[src/rtl/core_pkg.sv]
// Shared types for the fib core: machine word, fetch packet and PC step.
package core_pkg;

  localparam int XLEN = 32;

  typedef logic [XLEN-1:0] word_t;

  typedef struct packed {
    word_t pc;
    word_t instr;
  } fetch_pkt_t;

  localparam word_t PC_STEP = 32'd4;

  // Instruction fetch is word-aligned; byte-offset bits of a target are dropped.
  function automatic word_t align_pc(input word_t pc);
    return {pc[XLEN-1:2], 2'b00};
  endfunction

endpackage

[src/rtl/fetch_fifo.sv]
// Two-entry FIFO of fetch packets; storage is registered, no input-to-output bypass.
module fetch_fifo
  import core_pkg::*;
(
  input  logic       clk,
  input  logic       rst,
  input  logic       push,
  input  logic       pop,
  input  logic       flush,
  input  fetch_pkt_t din,
  output fetch_pkt_t dout,
  output logic [1:0] count
);

  fetch_pkt_t mem [2];
  logic       wr_ptr;
  logic       rd_ptr;
  logic       do_push;
  logic       do_pop;

  assign do_pop  = pop && (count != 2'd0);
  assign do_push = push && ((count != 2'd2) || do_pop);
  assign dout    = mem[rd_ptr];

  always_ff @(posedge clk) begin
    if (rst || flush) begin
      wr_ptr <= 1'b0;
      rd_ptr <= 1'b0;
      count  <= 2'd0;
    end else begin
      if (do_push) wr_ptr <= ~wr_ptr;
      if (do_pop)  rd_ptr <= ~rd_ptr;
      case ({do_push, do_pop})
        2'b10:   count <= count + 2'd1;
        2'b01:   count <= count - 2'd1;
        default: count <= count;
      endcase
    end
  end

  // Payload storage carries no reset; validity is tracked by count alone.
  always_ff @(posedge clk) begin
    if (do_push) mem[wr_ptr] <= din;
  end

endmodule

[src/rtl/fetch_unit.sv]
// Instruction-fetch front end: PC, one-deep in-flight tracking and credit-based issue
// into a 2-entry output queue presented to decode over valid/ready.
module fetch_unit
  import core_pkg::*;
#(
  parameter word_t RESET_PC = 32'h0000_0000,
  parameter int    IMEM_AW  = 12
) (
  input  logic               clk,
  input  logic               rst,
  output logic               imem_en,
  output logic [IMEM_AW-1:0] imem_addr,
  input  logic [31:0]        imem_rdata,
  input  logic               redirect_valid,
  input  logic [31:0]        redirect_pc,
  output logic               out_valid,
  input  logic               out_ready,
  output logic [31:0]        out_pc,
  output logic [31:0]        out_instr
);

  word_t      pc_p0;
  logic       vld_p1;
  word_t      tag_p1;
  logic [1:0] count;
  logic [2:0] credits_used;
  logic       pop;
  logic       push;
  fetch_pkt_t push_pkt;
  fetch_pkt_t head_pkt;

  // A slot freed by this cycle's pop can be reused by this cycle's issue.
  assign credits_used = {1'b0, count} + {2'b00, vld_p1};
  assign out_valid    = !rst && !redirect_valid && (count != 2'd0);
  assign pop          = out_valid && out_ready;
  assign imem_en      = !rst && !redirect_valid && ((credits_used < 3'd2) || pop);
  assign imem_addr    = pc_p0[IMEM_AW+1:2];

  // ---- stage p0: PC and issue ----
  always_ff @(posedge clk) begin
    if (rst) begin
      pc_p0  <= RESET_PC;
      vld_p1 <= 1'b0;
    end else if (redirect_valid) begin
      pc_p0  <= align_pc(redirect_pc);
      vld_p1 <= 1'b0;
    end else begin
      if (imem_en) pc_p0 <= pc_p0 + PC_STEP;
      vld_p1 <= imem_en;
    end
  end

  always_ff @(posedge clk) begin
    if (imem_en) tag_p1 <= pc_p0;
  end

  // ---- stage p1: memory response joins its tag and enters the queue ----
  assign push           = vld_p1 && !redirect_valid && !rst;
  assign push_pkt.pc    = tag_p1;
  assign push_pkt.instr = imem_rdata;

  fetch_fifo u_fifo (
    .clk   (clk),
    .rst   (rst),
    .push  (push),
    .pop   (pop),
    .flush (redirect_valid),
    .din   (push_pkt),
    .dout  (head_pkt),
    .count (count)
  );

  assign out_pc    = head_pkt.pc;
  assign out_instr = head_pkt.instr;

endmodule

[config.mk]
export PLATFORM = ihp-sg13g2
export DESIGN_NAME = fetch_unit
export DESIGN_NICKNAME = d
export VERILOG_FILES = /design/src/rtl/core_pkg.sv /design/src/rtl/fetch_fifo.sv /design/src/rtl/fetch_unit.sv
export SDC_FILE = /design/constraint.sdc
export NUM_CORES = 1
export LEC_CHECK = 0
export BUFFER_PORTS_ARGS = -buffer_cell sg13g2_buf_2
export CORE_ASPECT_RATIO = 1.5
export CORE_UTILIZATION = 29
export DETAILED_ROUTE_END_ITERATION = 16
export GPL_ROUTABILITY_DRIVEN = 0
export GPL_TIMING_DRIVEN = 0
export SLEW_MARGIN = 25
export SYNTH_ARGS = -nofsm -noshare
export SYNTH_HDL_FRONTEND = slang
export SYNTH_HIERARCHICAL = 1
export SYNTH_SLANG_ARGS = --single-unit
[constraint.sdc]
create_clock -name clk -period 1.7 [get_ports clk]
set_input_delay 0.34 -clock clk [delete_from_list [all_inputs] [get_ports clk]]
set_output_delay 0.34 -clock clk [all_outputs]
set_load 0.02 [all_outputs]
Word level (Yosys, flattened, before mapping)
Memories as Yosys holds them, arrays and structs flattened. A register that Yosys moved wholly into a read port is not among the register bits.
Cells that the tools add are included.
{"block": "word_totals", "regBits": 69, "ram_bits": 128, "out_inout_bits": 78, "mem_count": 1}
{"block": "classes", "addsub": 4, "order_cmp": 1, "n_eq_ne": 3, "mux": 7, "bitwise": 2, "reduce_logical": 17}
{"memory": "u_fifo.mem", "depth": 2, "width": 64, "read_ports": 1, "rd_ports_with_merged_regs": 1, "write_ports": 1, "line_no": "fetch_fifo.sv:15", "source": "fetch_pkt_t mem [2];"}
{"op": "$mux W32", "n": 2}
{"op": "$add A32 B3 Y32 const B", "n": 1}
{"op": "$logic_and A1 B1 Y1", "n": 8}
{"op": "$reduce_bool A2 Y1", "n": 3}
{"op": "$mux W1", "n": 4}
{"op": "$pmux W2 S2", "n": 1}
{"op": "$add A2 B1 Y3", "n": 1}
{"op": "$logic_or A1 B1 Y1", "n": 3}
{"op": "$lt A3 B2 Y1 const B", "n": 1}
{"op": "$add A2 B1 Y2 const B", "n": 1}
{"op": "$eq A2 B1 Y1 const B", "n": 1}
{"op": "$eq A2 B2 Y1 const B", "n": 1}
{"op": "$logic_not A1 Y1", "n": 2}
{"op": "$ne A2 B2 Y1 const B", "n": 1}
{"op": "$not A1 Y1", "n": 2}
{"op": "$reduce_or A2 Y1", "n": 1}
{"op": "$sub A2 B1 Y2 const B", "n": 1}

Depth between registers and ports, before layout
Gate-level depths: netlist of run 1.
{"block": "logic_depth", "word_depth": 9, "depth_mapped": 9}

Hierarchy
The synthesis of run 1 kept the hierarchy.
{"mod": "fetch_fifo", "instances": 1, "cells_per_inst": 374, "area_per_inst_um2": 11009.8}
{"mod": "fetch_unit", "instances": 1, "cells_per_inst": 324, "area_per_inst_um2": 5726.1}

Least setup slack after synthesis of run 1
Ideal clock, no wire load.
{"block": "synth_path", "kind": "in2reg", "from": "input port redirect_valid", "to": "memory u_fifo/mem[0][34] (netlist name)", "setup_time_ps": 122, "arrival_time_ps": 1444, "slack_ps": 134, "path_stages": 9, "path_cell_list": "buf_4 nor2_2 nor2b_1 and2_1 nor2_2 a21oi_2 buf_16 buf_16 mux2_1"}
{"block": "synth_between", "elab_chain_cells": 9}
{"element": "start: declaration", "line_no": "fetch_unit.sv:14", "source": "input logic redirect_valid,"}
{"element": "$logic_not A1 Y1", "line_no": "fetch_unit.sv:34", "source": "assign out_valid = !rst && !redirect_valid && (count != 2'd0);"}
{"element": "$logic_and A1 B1 Y1 (2 in a row)", "line_no": "fetch_unit.sv:34"}
{"element": "via out_valid", "line_no": "fetch_unit.sv:16", "source": "output logic out_valid,"}
{"element": "$logic_and A1 B1 Y1", "line_no": "fetch_unit.sv:35", "source": "assign pop = out_valid && out_ready;"}
{"element": "via pop", "line_no": "fetch_unit.sv:27", "source": "logic pop;"}
{"element": "$logic_and A1 B1 Y1", "line_no": "fetch_fifo.sv:21", "source": "assign do_pop = pop && (count != 2'd0);"}
{"element": "$logic_or A1 B1 Y1", "line_no": "fetch_fifo.sv:22", "source": "assign do_push = push && ((count != 2'd2) || do_pop);"}
{"element": "$logic_and A1 B1 Y1", "line_no": "fetch_fifo.sv:22"}
{"element": "$mux W1", "line_no": "fetch_fifo.sv:43", "source": "if (do_push) mem[wr_ptr] <= din;"}
{"element": "$mux W1 (implied by the code)", "line_no": "fetch_fifo.sv:43"}
{"element": "end: declaration", "line_no": "fetch_fifo.sv:15"}
The timed path passes the listed nets, and every way through them passes these cells.

Final worst setup path of run 1
{"block": "layout_path", "from": "input port redirect_valid", "to": "memory u_fifo/mem[1][47] (netlist name)"}
{"block": "layout_between", "elab_chain_cells": 9}
{"element": "$logic_not A1 Y1", "line_no": "fetch_unit.sv:34"}
{"element": "$logic_and A1 B1 Y1 (2 in a row)", "line_no": "fetch_unit.sv:34"}
{"element": "$logic_and A1 B1 Y1", "line_no": "fetch_unit.sv:35"}
{"element": "via pop", "line_no": "fetch_unit.sv:27"}
{"element": "$logic_and A1 B1 Y1", "line_no": "fetch_fifo.sv:21"}
{"element": "$logic_or A1 B1 Y1", "line_no": "fetch_fifo.sv:22"}
{"element": "$logic_and A1 B1 Y1", "line_no": "fetch_fifo.sv:22"}
{"element": "$mux W1", "line_no": "fetch_fifo.sv:43"}
{"element": "$mux W1 (implied by the code)", "line_no": "fetch_fifo.sv:43"}
The timed path passes the listed nets, and every way through them passes these cells.

==> results.cfg, run 1 <==
[pwr]
power.switching_uw = 2450
leakage_uw = 2.34
pwr-share-comb_pct = 9.0
clockPowerShare_pct = 41.2
powerDensity_mw_per_mm2 = 635
p_seq_share_pct = 49.8
power.share.switching_pct = 17.3
internal-power_uw = 11700
ir_drop_v = 0.00911

[route]
drt-wirelength-per-cell_um = 29.6
metal4_length_um = 497
wl_um = 33600
drt-metal2-wl_um = 18500
routed-via-count = 6093
wl_metal3_um = 14600
antenna_left = 0
dr.pass1.iters = 4
vias_per_cell = 5.37
drc = 0
detail_route.iter0.violations = 236

[place]
hpwl_um = 26300
dp.cells = 1074
port_buffers = 143
place_ws_ns = -1.26

[global_routing]
track_usage_pct = 5.88
overflow = 0
grt_max_degree = 17
antenna_found_initial = 0
grt_pass1_wl_um = 49800
grt_pass1_vias = 6786

[floorplan]
coreArea_mm2 = 0.0570
die_w_um = 231
rows = 77
io_pins = 146
die_area_mm2 = 0.0761
fp.dieH_um = 329
initial_utilization_pct = 29.4
n_tap_cell = 0

[clock_tree]
cts.sinks = 194
cts_root_buffer = buf_16
htree_num_levels = 5
insertion_delay_ns = 0.29
cts_buffers = 49
clk_pin_slew_worst_paths_ns = 0.02
clk_path_buf_depth = 3
tritoncts = built

[critical_path]
worstSetupPathType = in2reg
cp_slowest_cell = mux2_1
path_cells = buf_2 > buf_4 > buf_4 > nor2_2 > nor2b_2 > and2_1 > nor2_2 > a21oi_2 > buf_16 > buf_8 > buf_16 > buf_2 > mux2_1
cp-start-kind = input port
path_delay_family = buffers and inverters
cp.required_ns = 1.87
critPathMaxStageDelay_ns = 0.19
crit_buf_inv = 7
critPathArrivalTime_ns = 1.81
worst-path-max-fanout = 8
end_kind = flip-flop

[sta]
setup_violations = 0
period_needed_ns = 1.64
worst_slew_pin_slew_ns = 0.299
fin_crit_sh_pct = 96.6
slew_violations = 0
max_slew_margin_pct = 88.1
fin_ws_ns = 0.0581
drv_fanout = 1
clock.fmax_mhz = 609
clock_skew_ns = 0.00702
hold_viol = 0

[yosys]
synthDistinctLibCells = 36
synth_area_mm2 = 0.0167
ys_ff_latch = 194
syn_inst = 698
synth_warnings = 4
syn_avg_cell_area_um2 = 24.0
synth-seq-area-share_pct = 56.8
ys.flop_type = dfrbpq_1

[finish]
syn_to_final_growth_pct = 33.0
fin_nets = 1203
drive_above_1_share_pct = 22.9
fin_cells = 1135
n_antenna_cell = 0

[run]
maxCapViolations = 0

[hold_path]
hold_path_class = in2reg

[run_status]
violations = fanout limit
outcome = finished, violations left
routing by layer:
metal / GRT usage (%) / part of all wire (%)
Metal2: 15.0 / 55
Metal5: 0 / 0
Metal3: 9.13 / 43
Metal4: 0.0403 / 1.5
cells by family after synthesis:
| group | share of synthesized area (%) |
|---|---|
| XOR/XNOR | 1.56 |
| buffers and inverters | 5.97 |
| flip-flops | 56.8 |
| multiplexers | 24.4 |
| AND/OR/NAND/NOR | 7.45 |
| AO/OA/AOI/OAI | 3.72 |
| other | 0.130 |
final cells by class:
| cell class | instances | area (um^2) |
|---|---|---|
| fill | 3445 | 34700 |
| clock buffer | 49 | 2220 |
| timing repair buffer | 191 | 1850 |
| clock inverter | 2 | 10.9 |
| tie | 198 | 1440 |
| buffer | 51 | 958 |
| sequential | 194 | 9510 |
| multi-input combinational | 438 | 6210 |
| inverter | 12 | 65.3 |
registers in the layout, indices dropped and copies added, names as in the netlist, named ones only:
name	count
vld_p1	1
u_fifo/mem	128
u_fifo/wr_ptr	1
tag_p1	30
u_fifo/count	2
pc_p0	30
u_fifo/rd_ptr	1
final timing paths:
check / startpoint / end / slack (ns) / cells past startpoint
worst max-delay path: redirect_valid / u_fifo/mem[1][47] / 0.06 / 13
worst min register to register: tag_p1[18] / tag_p1[18] / 0.30 / 2
worst max register to register: pc_p0[3] / pc_p0[22] / 0.16 / 7
worst min-delay path: redirect_pc[19] / pc_p0[19] / 0.23 / 3
worst register-to-register path, stage by stage (launching register included):
cell and delay, ns:
dfrbpq_1 0.25, and3_1 0.22, nand2_1 0.12, buf_1 0.12, buf_1 0.16, nor4_1 0.26
mux2_1 0.21, a21oi_1 0.06
cell usage in the layout, fill, tap and decap left out, types with 2 or more instances in the layout:
cell type    n
inv_1       14
buf_4       17
buf_1       50
dfrbpq_1   193
buf_2      154
nand2_1     22
nor2_2       2
o21ai_1     28
a21o_1       4
and2_1      13
xnor2_1     10
nand2b_1     6
nor4_1       9
buf_16      63
nand4_1     13
tielo        4
nor2_1      12
or2_1        5
xor2_1       8
a21oi_1     25
a21oi_2      3
nor3_1      13
buf_8        7
tiehi      194
and3_1       4
mux2_2       9
and4_1       3
nand3_1     18
or4_1        2
a22oi_1      3
mux2_1     215
nor2b_1      5
power by group through the flow:
stage | Combinational [uW] | Sequential (uW) | Clock, uW
2_1_floorplan | 814 | 7010 | 0
3_3_place_gp | 1250 | 7070 | 0
3_5_place_dp | 1270 | 7090 | 0
4_1_cts | 1290 | 7050 | 5930
5_1_grt | 1390 | 7080 | 6120
6_report | 1270 | 7040 | 5830
synth_stat cells, types with 3 or more instances:
cell type	count	area share [%]
mux2_1	215	23
dfrbpq_1	194	57
o21ai_1	28	1.5
buf_1	26	1.1
a21oi_1	25	1.4
nand2_1	22	0.95
nand3_1	18	0.98
buf_16	14	3.8
and2_1	13	0.70
nand4_1	13	0.85
nor3_1	13	0.70
inv_1	12	0.39
nor2_1	12	0.52
xnor2_1	10	0.87
buf_2	9	0.49
mux2_2	9	1.1
nor4_1	9	0.59
xor2_1	8	0.69
nand2b_1	6	0.33
nor2b_1	6	0.33
or2_1	5	0.27
a21o_1	4	0.30
and3_1	4	0.30
a21oi_2	3	0.26
a22oi_1	3	0.19
and4_1	3	0.26
through the flow:
| stage | setup TNS [ns] | utilization, % | power [uW] | hold slack, ns | instance area, um^2 |
|---|---|---|---|---|---|
| final | 0 | 39.1 | 14100 | 0.228 | 22300 |
| after global routing | -0.00142 | 39.1 | 14600 | 0.204 | 22300 |
| after CTS | 0 | 38.8 | 14300 | 0.200 | 22100 |
| after detailed placement | -128.36 | 34.6 | 8360 | 0.299 | 19700 |
| after global placement | -18.74 | 34.1 | 8320 | 0.292 | 19400 |
| after floorplan | 0 | - | 7820 | 0.273 | 18200 |
what timing repair did:
item | in CTS | in global routing
pin swaps | 2 | 2
gates resized for setup | 39 | 14
hold buffers | 0 | 0
setup buffers | 4 | 6
endpoints found under the setup margin | 178 | 85
No activity file was read; power rests on OpenSTA's default activity.
==> run 2: changes to the inputs <==
- CTS_BUF_LIST: unset -> sg13g2_buf_4 sg13g2_buf_8
- REMOVE_ABC_BUFFERS: unset -> 1
==> results.cfg, run 2 (synthesis gave the netlist of run 1 again) <==
[floorplan]
fp.dieH_um = 329
io_pins = 146
rows = 77
n_tap_cell = 0
die_area_mm2 = 0.0761
die_w_um = 231
initial_utilization_pct = 29.4
coreArea_mm2 = 0.0570

[sta]
worst_slew_pin_slew_ns = 0.320
max_slew_margin_pct = 87.3
slew_violations = 0
clock_skew_ns = 0.00798
drv_fanout = 1
clock.fmax_mhz = 612
fin_crit_sh_pct = 96.2
setup_violations = 0
hold_ws_ns = 0.168
fin_ws_ns = 0.0651
period_needed_ns = 1.63
final.setup.tns_ns = 0
hold_viol = 0

[run_status]
outcome = finished, violations left
violations = fanout limit

[pwr]
pwr-share-comb_pct = 10.5
leakage_uw = 2.41
p_total_uw = 11700
power.switching_uw = 2080
power.share.switching_pct = 17.8
clockPowerShare_pct = 29.3
ir_drop_v = 0.00761
p_seq_share_pct = 60.3
powerDensity_mw_per_mm2 = 570
internal-power_uw = 9590

[critical_path]
ff2ff_path_depth = 10
critPathArrivalTime_ns = 1.83
r2r_end = u_fifo/mem[0][36]
cp.required_ns = 1.90
timing.rr.start = u_fifo/count[1]
cp-start-kind = input port
reg2reg_slack_ns = 0.15
worst-path-max-fanout = 8
end_kind = flip-flop
worstSetupPathType = in2reg

[finish]
syn_to_final_growth_pct = 22.4
n_antenna_cell = 0
mostFrequentLayoutCells = mux2_1 (215), tiehi (194), dfrbpq_1 (193)
drive_above_1_share_pct = 23.1
layout_commonest_cell = mux2_1
fin_cells = 1097
reg_top3 = u_fifo/mem (128), pc_p0 (30), tag_p1 (30)
largest_register_ffs = 128
fin_nets = 1165
top_register = u_fifo/mem

[clock_tree]
insertion_delay_ns = 0.32
clk_path_buf_depth = 3
hold_buffers = 0
tritoncts = built
htree_num_levels = 5
cts_buffers = 49
clk_pin_slew_worst_paths_ns = 0.03
cts_root_buffer = buf_8
cts.sinks = 194

[place]
hpwl_um = 25400
dp.cells = 1045
place_ws_ns = -1.18
port_buffers = 143

[global_routing]
grt_pass1_wl_um = 49200
track_usage_pct = 5.86
grt_max_degree = 17
antenna_found_initial = 0
grt_pass1_vias = 6595
overflow = 0

[route]
detail_route.iter0.violations = 178
drc = 0
antenna_left = 0
dr.pass1.iters = 4
routed-via-count = 5990
drt-wirelength-per-cell_um = 30.1
vias_per_cell = 5.46
wl_um = 33000

[hold_path]
min-delay-start = rst
hold_depth = 2
hold_path_class = in2reg
hold_end = pc_p0[2]

[run]
maxCapViolations = 0
==> run 2: cell count changes in the layout (fill, tap and decap cells not counted), sizes merged <==
cell and change:
buf -38
==> run 2: power by group through the flow <==
stage	clock [uW]	combinational, uW	sequential, uW
2_1_floorplan	0	783	7020
3_3_place_gp	0	1230	7070
5_1_grt	3680	1340	7070
6_report	3420	1220	7030
3_5_place_dp	0	1220	7090
4_1_cts	3490	1240	7040
==> run 2: through the flow <==
step / util (%) / cell area, um^2
5_1_grt: 35.9 / 20500
2_1_floorplan: - / 17200
3_5_place_dp: 33.2 / 18900
3_3_place_gp: 32.5 / 18500
6_report: 35.9 / 20500
4_1_cts: 35.8 / 20400
==> run 2: metal layers <==
metal	wire, um	up-vias	GRT usage [%]
Metal5	0	-	0
Metal4	390	0	0
Metal1	-	3246	-
Metal2	17000	2655	14.1
Metal3	15600	89	9.77
==> run 2: what timing repair did <==
action,4_1_cts,5_1_grt
endpoints found under the hold margin,0,0
setup buffers,3,0
resized for setup,65,16
pin swaps,1,3
setup endpoints to repair,208,85
==> run 2: final cells by class <==
type	instances	area (um^2)
clock buffers	49	1160
clock inverters	2	10.9
fillers	3540	36500
inverters	12	65.3
multi-input cells	438	6220
flip-flops and latches	194	9510
tie cells	198	1440
repair buffers	204	2090
==> run 2: worst max path at each step <==
stage	startpoint	end	slack, ns	cells past startpoint
3_5_place_dp	rst	u_fifo/mem[0][11]	-1.18	12
2_1_floorplan	redirect_valid	u_fifo/mem[0][47]	-0.71	6
4_1_cts	flip-flop	out_pc[28]	0.003	4
3_3_place_gp	redirect_valid	u_fifo/mem[1][0]	-1.96	7
5_1_grt	flip-flop	out_instr[4]	-0.003	5
6_report	rst	u_fifo/mem[0][36]	0.07	12
==> run 2: worst max-delay path, stage by stage <==
cell	delay (ns)
buf_2	0.08
buf_2	0.14
buf_4	0.13
nor2_2	0.08
nor2b_2	0.13
and2_2	0.15
nor2_2	0.06
a21oi_2	0.16
buf_8	0.14
buf_4	0.14
buf_8	0.11
mux2_1	0.16
==> run 3: changes to the inputs <==
- GPL_TIMING_DRIVEN: 0 -> unset
- SKIP_LAST_GASP: unset -> 1
==> results.cfg, run 3 (synthesis gave the netlist of run 1 again) <==
[floorplan]
fp.dieH_um = 329
n_tap_cell = 0
io_pins = 146
die_w_um = 231
coreArea_mm2 = 0.0570
die_area_mm2 = 0.0761
rows = 77
initial_utilization_pct = 29.4

[critical_path]
cp.required_ns = 1.36
critPathMaxStageDelay_ns = 0.28
worstSetupPathType = reg2out
crit_buf_inv = 2
path_cells = a21oi_2 > o21ai_1 > inv_1 > buf_2
reg2reg_slack_ns = 0.23
cp-start-kind = flip-flop
worst-path-max-fanout = 8
r2r_end = tag_p1[9]
end_kind = output port
path_delay_family = compound AO/OA/AOI/OAI gates
timing.rr.start = u_fifo/count[0]
ff2ff_path_depth = 5
critPathArrivalTime_ns = 1.19
cp_slowest_cell = dfrbpq_1

[sta]
fin_crit_sh_pct = 90.2
final.setup.tns_ns = 0
slew_violations = 0
drv_fanout = 1
setup_violations = 0
hold_ws_ns = 0.204
hold_viol = 0
worst_slew_pin_slew_ns = 0.384
fin_ws_ns = 0.166
clock.fmax_mhz = 652
rsz0062_at_grt = false
period_needed_ns = 1.53
max_slew_margin_pct = 84.7
clock_skew_ns = 0.00596

[pwr]
p_seq_share_pct = 60.4
clockPowerShare_pct = 29.1
power.switching_uw = 2060
ir_drop_v = 0.00398
powerDensity_mw_per_mm2 = 572
pwr-share-comb_pct = 10.5
power.share.switching_pct = 17.7
p_total_uw = 11600
internal-power_uw = 9580
leakage_uw = 2.40

[place]
place_ws_ns = 0.109
place_area_mm2 = 0.0192
hpwl_um = 23600
port_buffers = 143

[clock_tree]
clk_path_buf_depth = 3
postCtsSetupBuffers = 0
cts.sinks = 194
ctsResizeCount = 1
cts_buffers = 49
hold_buffers = 0
cts_root_buffer = buf_8
htree_num_levels = 5
tritoncts = built
clk_pin_slew_worst_paths_ns = 0.03
insertion_delay_ns = 0.31

[route]
routed-via-count = 5861
antenna_left = 0
dr.pass1.iters = 4
drc = 0
highest_layer = Metal4
vias_per_cell = 5.32
wl_metal3_um = 14000
detail_route.iter0.violations = 232
wl_um = 30400
drt-metal2-wl_um = 16000
metal4_length_um = 363
drt-wirelength-per-cell_um = 27.5

[hold_path]
hold_depth = 3
hold_path_class = in2reg
hold_end = pc_p0[7]
min-delay-start = redirect_pc[7]

[run]
maxCapViolations = 0

[global_routing]
grt_max_degree = 17
overflow = 0
track_usage_pct = 5.43
grt_pass1_wl_um = 46500
grt_pass1_vias = 6581
antenna_found_initial = 0

[finish]
fin_nets = 1170
final_area_mm2 = 0.0203
reg_top3 = u_fifo/mem (128), pc_p0 (30), tag_p1 (30)
layout_commonest_cell = mux2_1
mostFrequentLayoutCells = mux2_1 (215), tiehi (194), dfrbpq_1 (193)
n_antenna_cell = 0
drive_above_1_share_pct = 21.9
largest_register_ffs = 128
top_register = u_fifo/mem
syn_to_final_growth_pct = 21.5

[run_status]
outcome = finished, violations left
violations = fanout limit
==> run 3: cell type report <==
cell class,count,area [um^2]
fillers,3596,36700
flip-flops and latches,194,9510
multi-input cells,438,6210
repair buffers,209,1960
tie cells,198,1440
clock buffers,49,1160
inverters,12,65.3
clock inverters,2,10.9
==> run 3: worst max-delay path by stage <==
stage,endpoint,start,cells past startpoint
after floorplan,u_fifo/mem[0][47],redirect_valid,6
after global placement,u_fifo/mem[0][28],redirect_valid,9
after detailed placement,u_fifo/mem[0][7],redirect_valid,9
after CTS,imem_en,u_fifo/count[0],4
after global routing,imem_en,u_fifo/count[0],4
final,imem_en,u_fifo/count[0],4
==> run 3: worst register-to-register path, stage by stage (launching register included) <==
cell,delay [ns]
dfrbpq_1,0.28
a21oi_2,0.15
o21ai_1,0.27
buf_1,0.25
buf_2,0.21
mux2_1,0.19
==> run 3: routing by layer <==
metal / up-vias / GRT usage (%)
Metal5: - / 0
Metal4: 0 / 0
Metal3: 49 / 8.97
Metal2: 2574 / 13.2
Metal1: 3238 / -
==> run 3: metrics by stage <==
step / util (%) / cells
2_1_floorplan: - / 842
3_3_place_gp: 33.6 / 1051
3_5_place_dp: 33.6 / 1051
4_1_cts: 35.7 / 1102
5_1_grt: 35.7 / 1102
6_report: 35.7 / 1102
==> run 3: power by group through the flow <==
stage                     logic, uW  clock network [uW]  registers [uW]
after CTS                      1260                3490            7040
after global routing           1350                3680            7070
final                          1220                3390            7030
after global placement         1240                   0            7070
after floorplan                 783                   0            7020
after detailed placement       1250                   0            7090
